File: src/rtl/uart_tx_ser_par.sv
// UART TX datapath: byte capture, bit serializer, parity generator and 4-way frame mux.
// Optional macro UART_TX_MSB_FIRST_EN selects MSB-first serialization (default LSB-first).
module uart_tx_ser_par #(
   parameter int unsigned DATA_WIDTH = 8
) (
   input  logic                  Clk,
   input  logic                  RST,
   input  logic [DATA_WIDTH-1:0] P_DATA,
   input  logic                  Data_Valid,
   input  logic                  busy,
   input  logic                  ser_en,
   input  logic [1:0]            mux_sel,
   input  logic                  PAR_TYP,
   output logic                  ser_done,
   output logic                  TX_OUT
);

   localparam int unsigned CntW = $clog2(DATA_WIDTH + 1);
   localparam logic [CntW-1:0] CntMax = CntW'(DATA_WIDTH);

   logic [DATA_WIDTH-1:0] shift_q, shift_d;
   logic [CntW-1:0]       cnt_q, cnt_d;
   logic                  ser_data_q, ser_data_d;
   logic                  par_bit_q, par_bit_d;

   // Load has priority over shift; the FSM never asserts ser_en while idle anyway.
   always_comb begin
      shift_d    = shift_q;
      cnt_d      = cnt_q;
      ser_data_d = ser_data_q;
      par_bit_d  = par_bit_q;
      if (Data_Valid && !busy) begin
         shift_d   = P_DATA;
         cnt_d     = '0;
         par_bit_d = (^P_DATA) ^ PAR_TYP;
      end else if (ser_en && (cnt_q < CntMax)) begin
`ifdef UART_TX_MSB_FIRST_EN
         ser_data_d = shift_q[DATA_WIDTH-1];
         shift_d    = {shift_q[DATA_WIDTH-2:0], 1'b0};
`else
         ser_data_d = shift_q[0];
         shift_d    = {1'b0, shift_q[DATA_WIDTH-1:1]};
`endif
         cnt_d      = cnt_q + 1'b1;
      end
   end

   always_ff @(posedge Clk) begin
      if (RST) begin
         shift_q    <= '0;
         cnt_q      <= '0;
         ser_data_q <= 1'b0;
         par_bit_q  <= 1'b0;
      end else begin
         shift_q    <= shift_d;
         cnt_q      <= cnt_d;
         ser_data_q <= ser_data_d;
         par_bit_q  <= par_bit_d;
      end
   end

   assign ser_done = (cnt_q == CntMax);

   // Line is held idle-high for the whole reset, whatever the FSM selects.
   always_comb begin
      TX_OUT = 1'b1;
      if (!RST) begin
         unique case (mux_sel)
            2'b00: TX_OUT = 1'b0;
            2'b01: TX_OUT = 1'b1;
            2'b10: TX_OUT = ser_data_q;
            2'b11: TX_OUT = par_bit_q;
         endcase
      end
   end

endmodule

File: config.mk
export PLATFORM = asap7
export DESIGN_NAME = uart_tx_ser_par
export DESIGN_NICKNAME = d
export VERILOG_FILES = /design/src/rtl/uart_tx_ser_par.sv
export SDC_FILE = /design/constraint.sdc
export NUM_CORES = 1
export LEC_CHECK = 0
export ABC_CLOCK_PERIOD_IN_PS = 283
export CORE_MARGIN = 1
export CORE_UTILIZATION = 65
export CORNER = BC
export CTS_CLUSTER_DIAMETER = 30
export CTS_CLUSTER_SIZE = 8
export DETAILED_ROUTE_END_ITERATION = 12
export DONT_BUFFER_PORTS = 1
export PLACE_DENSITY_LB_ADDON = 0.1
export RECOVER_POWER = 25
export SLEW_MARGIN = 30
export SYNTH_ARGS = -nofsm -noshare
export SYNTH_HDL_FRONTEND = slang
export SYNTH_SLANG_ARGS = --single-unit
File: constraint.sdc
# times in ps, capacitances in fF
create_clock -name Clk -period 283 [get_ports Clk]
set_input_delay 0 -clock Clk [delete_from_list [all_inputs] [get_ports Clk]]
set_output_delay 0 -clock Clk [all_outputs]
set_load 3 [all_outputs]
# After elaboration in Yosys (flattened, before gate mapping)
# Index checks and enable logic that the tools add are counted.
[totals]
register_bits = 14
inputBits = 16
out_inout_bits = 2
elab_cells = 24
[op_classes]
n_addsub = 1
order_cmp = 1
n_eq_ne = 4
muxes = 4
bitwise = 2
n_reduce_logical = 8
[op_table]
columns = ["operator", "n"]
rows = [
  ["$mux W8", 2],
  ["$reduce_xor A8 Y1", 1],
  ["$add A4 B1 Y4 const B", 1],
  ["$eq A2 B2 Y1 const B", 2],
  ["$eq A4 B4 Y1 const B", 1],
  ["$lt A4 B4 Y1 const B", 1],
  ["$pmux W1 S4", 1],
  ["$eq A2 B1 Y1 const B", 1],
  ["$logic_and A1 B1 Y1", 2],
  ["$logic_not A2 Y1", 1],
  ["$reduce_and A2 Y1", 1],
  ["$reduce_bool A2 Y1", 1],
  ["$reduce_or A2 Y1", 1],
  ["$logic_not A1 Y1", 1],
  ["$mux W1", 1],
  ["$not A1 Y1", 1],
  ["$xor A1 B1 Y1", 1],
]

# Longest topological paths before layout
# Gate-level depths: netlist of run 1.
[depth]
depth_word = 4
ltp_mapped = 5
ltp_nobuf = 5

# Worst setup path after synthesis of run 1
# No wires, ideal clock.
[synth_path]
path_type = "flip-flop to flip-flop"
from = "reg cnt_q[3]"
to = "reg cnt_q[2]"
setup_ps = 15.0
arrival_ps = 131.1
required_ps = 268.0
path_slack_ps = 136.9
path_stages_with_launch = 6
n_path_buf = 1
synth_period_minus_slack_ps = 146.1
cell_sequence = "DFFHQNx1 -> BUFx3 -> NAND2x1 -> OR3x1 -> XOR2x2 -> AND2x2"
[synth_between]
elab_chain_len = 2
[synth_rtl]
columns = ["item", "line_no", "text"]
rows = [
  ["start, declared", "22", "logic [CntW-1:0] cnt_q, cnt_d;"],
  ["start signal, assigned", "56", "cnt_q <= cnt_d;"],
  ["$lt A4 B4 Y1", "36", "end else if (ser_en && (cnt_q < CntMax)) begin"],
  ["$logic_and A1 B1 Y1", "36", ""],
]
# No other way between the ends.
# A chain may end at the register's enable or synchronous reset.

# Worst setup path in the final report of run 1
# Same ends and word-level chain as after synthesis.

==> impl_results.md, run 1 <==
* Status: finished, final reports clean
* Crit-path max cell delay at roughly 60 ps
* Vias in the first global route at around 860
* Wire per inst at between 1.5 and 2 microns
* DP Area at 12.1 sq um
* Top_reg_cell synth: DFFHQNx1
* Worst Hold Path Cells at 3
* Int Pwr at 0.000119 W
* Diodes inserted at 0
* Clk root buf: BUFx2
* Ports at 18
* Data required, critical path at 309 ps
* Hold EP: par_bit_q$_SDFFE_PP0P_
* R2R cell count at 4
* DRC at 0
* Final Hold Vio Count at 0
* Clk slew on worst S/H paths at approximately 18 ps
* Gpl congestion at between 0.5 and 0.6
* Post-Synthesis Cells at 84
* Slew headroom at between 70 and 80%
* WS Path Type: flop to flop
* Post-CTS Resized at 0
* First drt pass iteration count at 4
* Post-route ant nets at 0
* Worst-path cell chain: NAND2x1, OR3x1, XOR2x2, AND2x2
* Fin nets at about 130
* Sw Pwr at approximately 0.000048 W
* Asr flop ratio synth at 0%
* CP top delay family: simple AND/OR/NAND/NOR gates
* Die ar. at 38.7 sq um
* CTS Sinks at 14
* R2r endpoint: cnt_q[2]$_SDFFE_PP0P_
* Static Leak at 8.61 nW
* Final instance area at 14.6 sq um
* CP Launch Point: cnt_q[3]$_SDFFE_PP0P_
* Logic pwr share at between 20% and 30%
* Layout Cells excl Fill at approximately 140
* Fin crit share at 65.7%
* Clock network fraction of total power at 22.8%
* Placed Cells incl. Taps at between 100 and 150
* Mapped Nets at 100
* RSZ-0062 raised after global routing: no
* Worst-path maximum fanout at 13
* Largest net degree at the start of global routing at 14
* Row cnt at 15
* Synth warnings at 1
* Grt ovf at 0
* Starting density of the core at between 60% and 70%
* DP HPWL at approximately 130 microns
* Minimum clock period at between 150 and 200 ps
* Vias per cell at slightly above 6
* Die H at 6.22 microns
* FF+latch count, synth at 14
* Area growth, synth to finish at 25.7%
* WP depth at 4
* H-tree depth at 1
* HP Start: RST
* Die Wd at 6.22 microns
* First-pass GRT wire length at ~370 microns
* Clock Latency Late Sink at a little over 30 ps
* Layout cell share with drive strength beyond 1 at 38.1%
* Peak Freq at between 5000 and 6000 MHz
* Clock buffer depth at 2
* Library cells used by synthesis at 19
* 1st-iter DRT viols at 30
* Seq/Total Area, Yosys at 35.2%
* Num CTS Buffers at 3
* Worst Setup End Kind: flop
* Sw Ratio at about 29%
* Finish-stage setup viols at 0
* Synthesized area per cell at around 0.14 sq um
* Core Region at approximately 17 sq um
* Netlist Area Pre-Place at 11.6 sq um
* Critical R2R Launch: cnt_q[3]$_SDFFE_PP0P_
* Final Util at 86.5%
* Total GRT Usage at about 8.5%
* Type of origin of the critical path: flop
* R2R setup slack at 97 ps
* Final Slew Violations at 0
* Type of the tightest min-delay check: primary input to flop
* Fin Setup TNS at 0 ps
* Sequential Power Share at slightly below 50%
* Final Skew at 1.70 ps
* Slew @ Worst Pin at between 70 and 80 ps
* Routed via count at slightly below 900
* MaxCap Viol Count at 0
* Worst path arrival time at approximately 210 ps
* Overall routed net length at approximately 230 microns
* Max VDD drop at 2.83 mV
* Slowest library cell on the worst path: DFFHQNx1
* IO buf count at 0
* Pwr dens at 11500 mW/mm^2
* Crit path buf inv count at 0
* Worst hold margin at ~2.1 ps
* CTS tree: done
==> power by group through the flow <==
stage           clock, W  sequential [W]  combinational (W)
2_1_floorplan          0       0.0000849          0.0000344
3_3_place_gp           0       0.0000852          0.0000330
3_5_place_dp           0       0.0000852          0.0000335
4_1_cts        0.0000369       0.0000826          0.0000454
5_1_grt        0.0000402       0.0000827          0.0000482
6_report       0.0000381       0.0000826          0.0000466
==> tightest hold or removal path, stage by stage <==
cell and delay [ps]:
BUFx2 10, BUFx2 24, AOI211x1 11
==> layout make-up <==
cell class	instances	area (sq um)
Fill cell	65	2.27
Tap cell	30	0.875
Sequential cell	14	4.08
Clock buffer	3	0.219
Timing Repair Buffer	31	2.26
Multi-Input combinational cell	60	6.91
Inverter	5	0.219
==> worst max path at each step <==
stage                                        to
final                     cnt_q[2]$_SDFFE_PP0P_
after global placement    cnt_q[2]$_SDFFE_PP0P_
after floorplan           cnt_q[2]$_SDFFE_PP0P_
after global routing      cnt_q[2]$_SDFFE_PP0P_
after detailed placement  cnt_q[2]$_SDFFE_PP0P_
after CTS                 cnt_q[2]$_SDFFE_PP0P_
==> per-stage QoR <==
| stage | worst slack, ps | total power (W) |
|---|---|---|
| after floorplan | 137 | 0.000119 |
| after global placement | 98.5 | 0.000118 |
| final | 97.0 | 0.000167 |
| after global routing | 90.4 | 0.000171 |
| after detailed placement | 95.8 | 0.000119 |
| after CTS | 100 | 0.000165 |
==> placed cells by master, fill, tap and decap left out <==
cell type / n
AND3x1: 9
XNOR2x2: 4
AO221x1: 8
XOR2x2: 2
NAND2x1: 9
NOR2x1: 3
AOI211x1: 1
AND2x2: 2
AND4x1: 1
INVx1: 5
OAI21x1: 3
DFFHQNx1: 14
OA21x2: 1
OR3x1: 2
BUFx2: 34
AOI21x1: 10
AO21x1: 2
XNOR2x1: 3
==> cell usage after synthesis, types with 2 or more instances <==
cell type | instances | area, sq um
AND3x1 | 9 | 0.787
XNOR2x1 | 3 | 0.525
OR3x1 | 2 | 0.175
OAI21x1 | 3 | 0.350
AO21x1 | 2 | 0.175
XNOR2x2 | 4 | 0.642
INVx1 | 5 | 0.219
BUFx2 | 4 | 0.292
AO221x1 | 8 | 1.17
NOR2x1 | 3 | 0.262
AND2x2 | 2 | 0.175
DFFHQNx1 | 14 | 4.08
XOR2x2 | 2 | 0.321
NAND2x1 | 9 | 0.787
AOI21x1 | 10 | 1.17
==> cell families after synthesis <==
kind of cell           synth area share [%]
flip-flops                             35.2
buffers and inverters                  5.16
XOR/XNOR                               12.8
AND/OR/NAND/NOR                        19.7
AO/OA/AOI/OAI                          27.0
==> metal layers <==
layer	vias up	GRT usage, %	wire length, microns
M2	446	15.1	71
M5	0	2.97	9
M7	-	0	0
M3	60	18.8	121
M4	12	4.06	28
M1	351	-	-
M6	0	0	0
==> flip-flops by register name, summed over array words and instances (netlist names) <==
signal / flops
cnt_q: 4
ser_data_q: 1
par_bit_q: 1
shift_q: 8
==> what timing repair did <==
item | 4_1_cts | 5_1_grt
setup buffers | 0 | 0
hold buffers | 31 | 0
endpoints found under the hold margin | 14 | 0
setup endpoints to repair | 0 | 0
Note: power is estimated with default switching activity, not from simulation.
==> run 2: changes to the inputs <==
Settings changed: ABC_CLOCK_PERIOD_IN_PS 283 to 165, CORE_UTILIZATION 65 to 54.
Clock period 283 ps to 165 ps, I/O delays scaled along.
==> run 2 against run 1 <==
Against the previous run: critical path depth up 1; critical path type unchanged; combinational power is 76% higher; flip-flop and latch count unchanged; largest power group unchanged; worst setup slack lost 74 ps; total power increased by 82%.
==> impl_results.md, run 2 (synthesis results as in run 1) <==
* Status: finished, final reports clean (unchanged)
* Area occupied by multi-input gates at 6.91 sq um (unchanged)
* Largest regs: shift_q (8), cnt_q (4) (unchanged)
* Core Region at 19.8 sq um (was 16.8 sq um)
* First-pass GRT wire length at 360 microns (was 374 microns)
* Storage cell area at 4.08 sq um (unchanged)
* Diodes inserted at 0 (unchanged)
* Pwr dens at 20300 mW/mm^2 (was 11500 mW/mm^2)
* Clk slew on worst S/H paths at 19 ps (was 18 ps)
* Clk root buf: BUFx2 (unchanged)
* DP HPWL at 138 microns (was 132 microns)
* Minimum clock period at 142 ps (was 186 ps)
* Vias in the first global route at 864 (was 861)
* R2R setup slack at 23 ps (was 97 ps)
* Max VDD drop at 6.69 mV (was 2.83 mV)
* IO buf count at 0 (unchanged)
* Ports at 18 (unchanged)
* First drt pass iteration count at 4 (unchanged)
* Peak Freq at 7050 MHz (was 5380 MHz)
* Largest net degree at the start of global routing at 14 (unchanged)
* Hold EP: shift_q[2]$_SDFFE_PP0P_ (was par_bit_q$_SDFFE_PP0P_)
* Slew headroom at 83.6% (was 75.5%)
* Grt ovf at 0 (unchanged)
* MaxCap Viol Count at 0 (unchanged)
* Die H at 6.63 microns (was 6.22 microns)
* Fill count at 104 (was 65)
* Worst path arrival time at 166 ps (was 212 ps)
* Crit-path max cell delay at 43 ps (was 59 ps)
* Fin nets at 134 (was 131)
* Die ar. at 44.0 sq um (was 38.7 sq um)
* Routed via count at 914 (was 869)
* Num CTS Buffers at 3 (unchanged)
* Worst Setup End Kind: flop (unchanged)
* Fin Setup TNS at 0 ps (unchanged)
* Max FFs per register at 8 (unchanged)
* Final worst slack at 23.1 ps (was 97.0 ps)
* Total GRT Usage at 6.86% (was 8.46%)
* Starting density of the core at 58.5% (was 68.8%)
* Fin crit share at 86.0% (was 65.7%)
* Clock buffer depth at 2 (unchanged)
* Area growth, synth to finish at 29.3% (was 25.7%)
* CTS tree: done (unchanged)
* Post-route ant nets at 0 (unchanged)
* Final total power at 0.000304 W (was 0.000167 W)
* HP Start: P_DATA[2] (was RST)
* 1st-iter DRT viols at 34 (was 30)
* DRC at 0 (unchanged)
* Clock Latency Late Sink at 31 ps (about the same)
* H-tree depth at 1 (unchanged)
* Type of origin of the critical path: flop (unchanged)
* Pre-CTS setup slack at 33.5 ps (was 95.8 ps)
* Commonest non-fill, non-tap cell in the layout: BUFx2 (unchanged)
* Vias per cell at 6.13 (was 6.08)
* Final Hold Vio Count at 0 (unchanged)
* Post-CTS setup buffer count at 0 (unchanged)
* Top cell by count, worst path: BUFx2
* Overall routed net length at 226 microns (was 231 microns)
* Die Wd at 6.63 microns (was 6.22 microns)
* Worst-path cell chain: NAND2x1, BUFx2, AO221x1, AOI21x1, BUFx2 (was NAND2x1, OR3x1, XOR2x2, AND2x2)
* Finish-stage setup viols at 0 (unchanged)
* RSZ-0062 raised after global routing: no (unchanged)
* Data required, critical path at 190 ps (was 309 ps)
* Final Skew at 1.78 ps (was 1.70 ps)
* Worst Hold Path Cells at 5 (was 3)
* Slew @ Worst Pin at 52.6 ps (was 78.5 ps)
* Static Leak at 9.01 nW (was 8.61 nW)
* Row cnt at 16 (was 15)
* Final Slew Violations at 0 (unchanged)
* Layout cell share with drive strength beyond 1 at 40.2% (was 38.1%)
* Worst-path maximum fanout at 12 (was 13)
* Critical R2R Launch: cnt_q[3]$_SDFFE_PP0P_ (unchanged)
* Wire per inst at 1.52 microns (was 1.62 microns)
* Type of the tightest min-delay check: primary input to flop (unchanged)
* Gpl congestion at 0.475 (was 0.509)
* Slowest library cell on the worst path: DFFHQNx1 (unchanged)
* Most frequent cells in the layout: 35 x BUFx2, 14 x DFFHQNx1, 10 x AOI21x1 (was 34 x BUFx2, 14 x DFFHQNx1, 10 x AOI21x1)
* CTS Sinks at 14 (unchanged)
* R2r endpoint: shift_q[5]$_SDFFE_PP0P_ (was cnt_q[2]$_SDFFE_PP0P_)
* Most flop-heavy register: shift_q (unchanged)
* R2R cell count at 5 (was 4)
* WS Path Type: flop to flop (unchanged)
[run 2: changes by cell type in the layout (fill, tap and decap cells not counted), sizes merged]
| cell | delta |
|---|---|
| BUF | +4 |
[run 2: per-layer routing]
| metal | part of all wire, % | GRT usage [%] | vias up | wire [microns] |
|---|---|---|---|---|
| M7 | 0 | 0 | - | 0 |
| M6 | 0 | 0 | 0 | 0 |
| M5 | 6.2 | 3.82 | 0 | 14 |
| M4 | 12 | 2.55 | 11 | 27 |
| M3 | 51 | 14.0 | 69 | 115 |
| M2 | 31 | 13.3 | 477 | 69 |
| M1 | - | - | 357 | - |
[run 2: what timing repair did]
| item | in CTS | in global routing |
|---|---|---|
| hold buffers | 31 | 0 |
| resized for setup | 0 | 0 |
| hold endpoints to repair | 14 | 0 |
[run 2: area by class of cell]
type | count | area share (%)
inverters | 5 | 1.46
multi-input cells | 60 | 46.1
repair buffers | 34 | 16.7
flip-flops and latches | 14 | 27.2
clock buffers | 4 | 2.24
well taps | 32 | 6.23
[run 2: worst max-delay path by stage]
| stage | start | to | cells after the start |
|---|---|---|---|
| after floorplan | cnt_q[3]$_SDFFE_PP0P_ | cnt_q[2]$_SDFFE_PP0P_ | 5 |
| after global routing | cnt_q[3]$_SDFFE_PP0P_ | shift_q[4]$_SDFFE_PP0P_ | 5 |
| after CTS | cnt_q[3]$_SDFFE_PP0P_ | ser_done | 3 |
| after global placement | cnt_q[3]$_SDFFE_PP0P_ | cnt_q[2]$_SDFFE_PP0P_ | 4 |
| after detailed placement | cnt_q[3]$_SDFFE_PP0P_ | cnt_q[2]$_SDFFE_PP0P_ | 4 |
| final | cnt_q[3]$_SDFFE_PP0P_ | shift_q[5]$_SDFFE_PP0P_ | 5 |
[run 2: where the power goes]
part           internal, W  switching, W
Sequential        0.000137    0.00000405
Combinational    0.0000450     0.0000368
Clock            0.0000391     0.0000430
[run 2: per-stage QoR]
stage                     utilization, %  instance area [sq um]  cells  hold WS [ps]
after CTS                           75.7                   15.0    149          4.43
after detailed placement            62.6                   12.4    114         -4.16
final                               75.6                   15.0    149          5.14
after floorplan                        -                   11.6     84          5.18
after global placement              62.6                   12.4    114         -4.32
after global routing                75.6                   15.0    149          5.11
[run 2: worst max-delay path, delay by kind of cell (launching register included)]
kind	cells	cell delay, ps
AO/OA/AOI/OAI	2	37
AND/OR/NAND/NOR	1	10
buffers and inverters	2	42
flip-flops	1	43
==> run 3: changes to the inputs <==
Settings changed: ABC_CLOCK_PERIOD_IN_PS 165 to 160, CORE_UTILIZATION 54 to 60, CTS_BUF_LIST set to BUFx16f_ASAP7_75t_R, SLEW_MARGIN 30 to 20.
Clock period 165 ps to 160 ps, I/O delays scaled along.
==> run 3 against run 2 <==
Against the previous run: flip-flop and latch count stayed put; worst setup slack worse by 4.5 ps; final cell count is 3.4% lower; register-to-register slack worse by 4 ps; first-iteration DRC count is 18% higher; core utilization is 12 points higher; sequential power is 5% higher; cell area is 2.7% higher; critical path type unchanged; critical endpoint is now shift_q[6]$_SDFFE_PP0P_; highest routed layer unchanged.
==> impl_results.md, run 3 (synthesis results as in run 1) <==
* Layout Cells excl Fill at 144 (was 149)
* Finish-stage setup viols at 0 (unchanged)
* Critical R2R Launch: cnt_q[3]$_SDFFE_PP0P_ (unchanged)
* DRC at 0 (unchanged)
* RSZ-0062 raised after global routing: no (unchanged)
* Peak Freq at 7070 MHz (was 7050 MHz)
* Routed via count at 919 (was 914)
* Routed length on M3 at 135 microns (was 115 microns)
* Worst Hold Path Cells at 3 (was 5)
* Most flop-heavy register: shift_q (unchanged)
* Largest net degree at the start of global routing at 14 (unchanged)
* Fin crit share at 88.4% (was 86.0%)
* Final Skew at 0.770 ps (was 1.78 ps)
* Vias per cell at 6.38 (was 6.13)
* Area growth, synth to finish at 32.8% (was 29.3%)
* Final Slew Violations at 0 (unchanged)
* R2r endpoint: shift_q[6]$_SDFFE_PP0P_ (was shift_q[5]$_SDFFE_PP0P_)
* Minimum clock period at 141 ps (was 142 ps)
* Commonest non-fill, non-tap cell in the layout: BUFx2 (unchanged)
* First drt pass iteration count at 4 (unchanged)
* R2R cell count at 5 (unchanged)
* R2R setup slack at 19 ps (was 23 ps)
* Clk slew on worst S/H paths at 7 ps (was 19 ps)
* Starting density of the core at 66.2% (was 58.5%)
* Most frequent cells in the layout: 29 x BUFx2, 14 x DFFHQNx1, 10 x AOI21x1 (was 35 x BUFx2, 14 x DFFHQNx1, 10 x AOI21x1)
* Uppermost routed layer: M5 (unchanged)
* Clock Latency Late Sink at 27 ps (was 31 ps)
* First-pass GRT wire length at 417 microns (was 360 microns)
* Clock buffer depth at 2 (unchanged)
* Gpl congestion at 0.510 (was 0.475)
* CTS tree: done (unchanged)
* Clk root buf: BUFx16f (was BUFx2)
* Final Hold Vio Count at 0 (unchanged)
* M4 WL at 26 microns (was 27 microns)
* Num CTS Buffers at 3 (unchanged)
* DRT M2 WL at 78 microns (was 69 microns)
* Status: finished, final reports clean (unchanged)
* Pwr dens at 30000 mW/mm^2 (was 20300 mW/mm^2)
* Worst-path maximum fanout at 12 (unchanged)
* Die ar. at 40.9 sq um (was 44.0 sq um)
* Slew @ Worst Pin at 51.7 ps (was 52.6 ps)
* Placed Cells incl. Taps at 112 (was 114)
* Slew headroom at 83.8% (was 83.6%)
* Ports at 18 (unchanged)
* Post-CTS setup buffer count at 0 (unchanged)
* Diodes inserted at 0 (unchanged)
* WS Path Type: flop to flop (unchanged)
* Hold EP: shift_q[3]$_SDFFE_PP0P_ (was shift_q[2]$_SDFFE_PP0P_)
* Die Wd at 6.40 microns (was 6.63 microns)
* Grt ovf at 0 (unchanged)
* Die H at 6.40 microns (was 6.63 microns)
* Layout cell share with drive strength beyond 1 at 38.6% (was 40.2%)
* Row cnt at 15 (was 16)
* Fin nets at 131 (was 134)
* Worst Setup End Kind: flop (unchanged)
* Data required, critical path at 178 ps (was 190 ps)
* Max FFs per register at 8 (unchanged)
* HP Start: Data_Valid (was P_DATA[2])
* H-tree depth at 1 (unchanged)
* Core Region at 17.5 sq um (was 19.8 sq um)
* Final total power at 0.000463 W (was 0.000304 W)
* Max VDD drop at 13.9 mV (was 6.69 mV)
* Type of the tightest min-delay check: primary input to flop (unchanged)
* DP HPWL at 130 microns (was 138 microns)
* Overall routed net length at 257 microns (was 226 microns)
* Wire per inst at 1.78 microns (was 1.52 microns)
* Post-route ant nets at 0 (unchanged)
* Total GRT Usage at 8.20% (was 6.86%)
* Type of origin of the critical path: flop (unchanged)
* Fin Setup TNS at 0 ps (unchanged)
* Largest regs: shift_q (8), cnt_q (4) (unchanged)
* IO buf count at 0 (unchanged)
* Vias in the first global route at 919 (was 864)
* MaxCap Viol Count at 0 (unchanged)
* Worst path arrival time at 160 ps (was 166 ps)
* 1st-iter DRT viols at 40 (was 34)
* Static Leak at 9.67 nW (was 9.01 nW)
* CTS Sinks at 14 (unchanged)
[run 3: cell types whose count changed in the layout (fill, tap and decap cells not counted)]
cell / before / now
BUFx4f: 1 / 0
INVx2: 0 / 1
BUFx2: 35 / 29
BUFx16f: 0 / 3
[run 3: layer usage]
metal	vias to the layer above	GRT usage [%]
M5	0	4.69
M6	0	0
M1	351	-
M3	69	17.2
M2	482	14.7
M4	17	3.37
M7	-	0
[run 3: layout make-up]
| class | count | area [sq um] |
|---|---|---|
| multi-input combinational | 60 | 6.91 |
| clock buffer | 3 | 0.962 |
| clock inverter | 1 | 0.0583 |
| fill | 69 | 2.10 |
| sequential | 14 | 4.08 |
| inverter | 5 | 0.219 |
| timing repair buffer | 31 | 2.29 |
| tap | 30 | 0.875 |
[run 3: per-stage QoR]
step,util (%),instance area (sq um),hold WS (ps),worst slack (ps)
3_3_place_gp,70.6,12.3,-4.41,30.7
3_5_place_dp,70.6,12.3,-4.33,28.9
2_1_floorplan,-,11.6,5.18,13.9
6_report,88.0,15.4,0.961,18.6
4_1_cts,88.1,15.4,0.764,28.3
5_1_grt,88.0,15.4,0.890,15.2
[run 3: worst max path at each step]
| stage | startpoint | endpoint | slack (ps) | cells past startpoint |
|---|---|---|---|---|
| detailed placement | cnt_q[3]$_SDFFE_PP0P_ | cnt_q[2]$_SDFFE_PP0P_ | 29 | 4 |
| finish | cnt_q[3]$_SDFFE_PP0P_ | shift_q[6]$_SDFFE_PP0P_ | 19 | 5 |
| global placement | cnt_q[3]$_SDFFE_PP0P_ | cnt_q[2]$_SDFFE_PP0P_ | 31 | 4 |
| global route | cnt_q[3]$_SDFFE_PP0P_ | shift_q[6]$_SDFFE_PP0P_ | 15 | 5 |
| CTS | cnt_q[3]$_SDFFE_PP0P_ | shift_q[2]$_SDFFE_PP0P_ | 28 | 5 |
| floorplan | cnt_q[3]$_SDFFE_PP0P_ | cnt_q[2]$_SDFFE_PP0P_ | 14 | 5 |
[run 3: worst max-delay path, cell delays in order, from the launching register on]
cell	delay [ps]
DFFHQNx1	40
NAND2x1	10
BUFx2	27
AO221x1	29
AOI21x1	10
BUFx2	16
[run 3: what timing repair did]
action	CTS	global route
hold endpoints to repair	14	0
resized for setup	0	0
hold buffers	28	0
endpoints found under the setup margin	0	0
[run 3: where the power goes]
group,leakage (nW),internal [W],switching [W]
sequential,2.28,0.000143,0.00000455
combinational,6.38,0.0000448,0.0000375
clock,1.01,0.000173,0.0000599
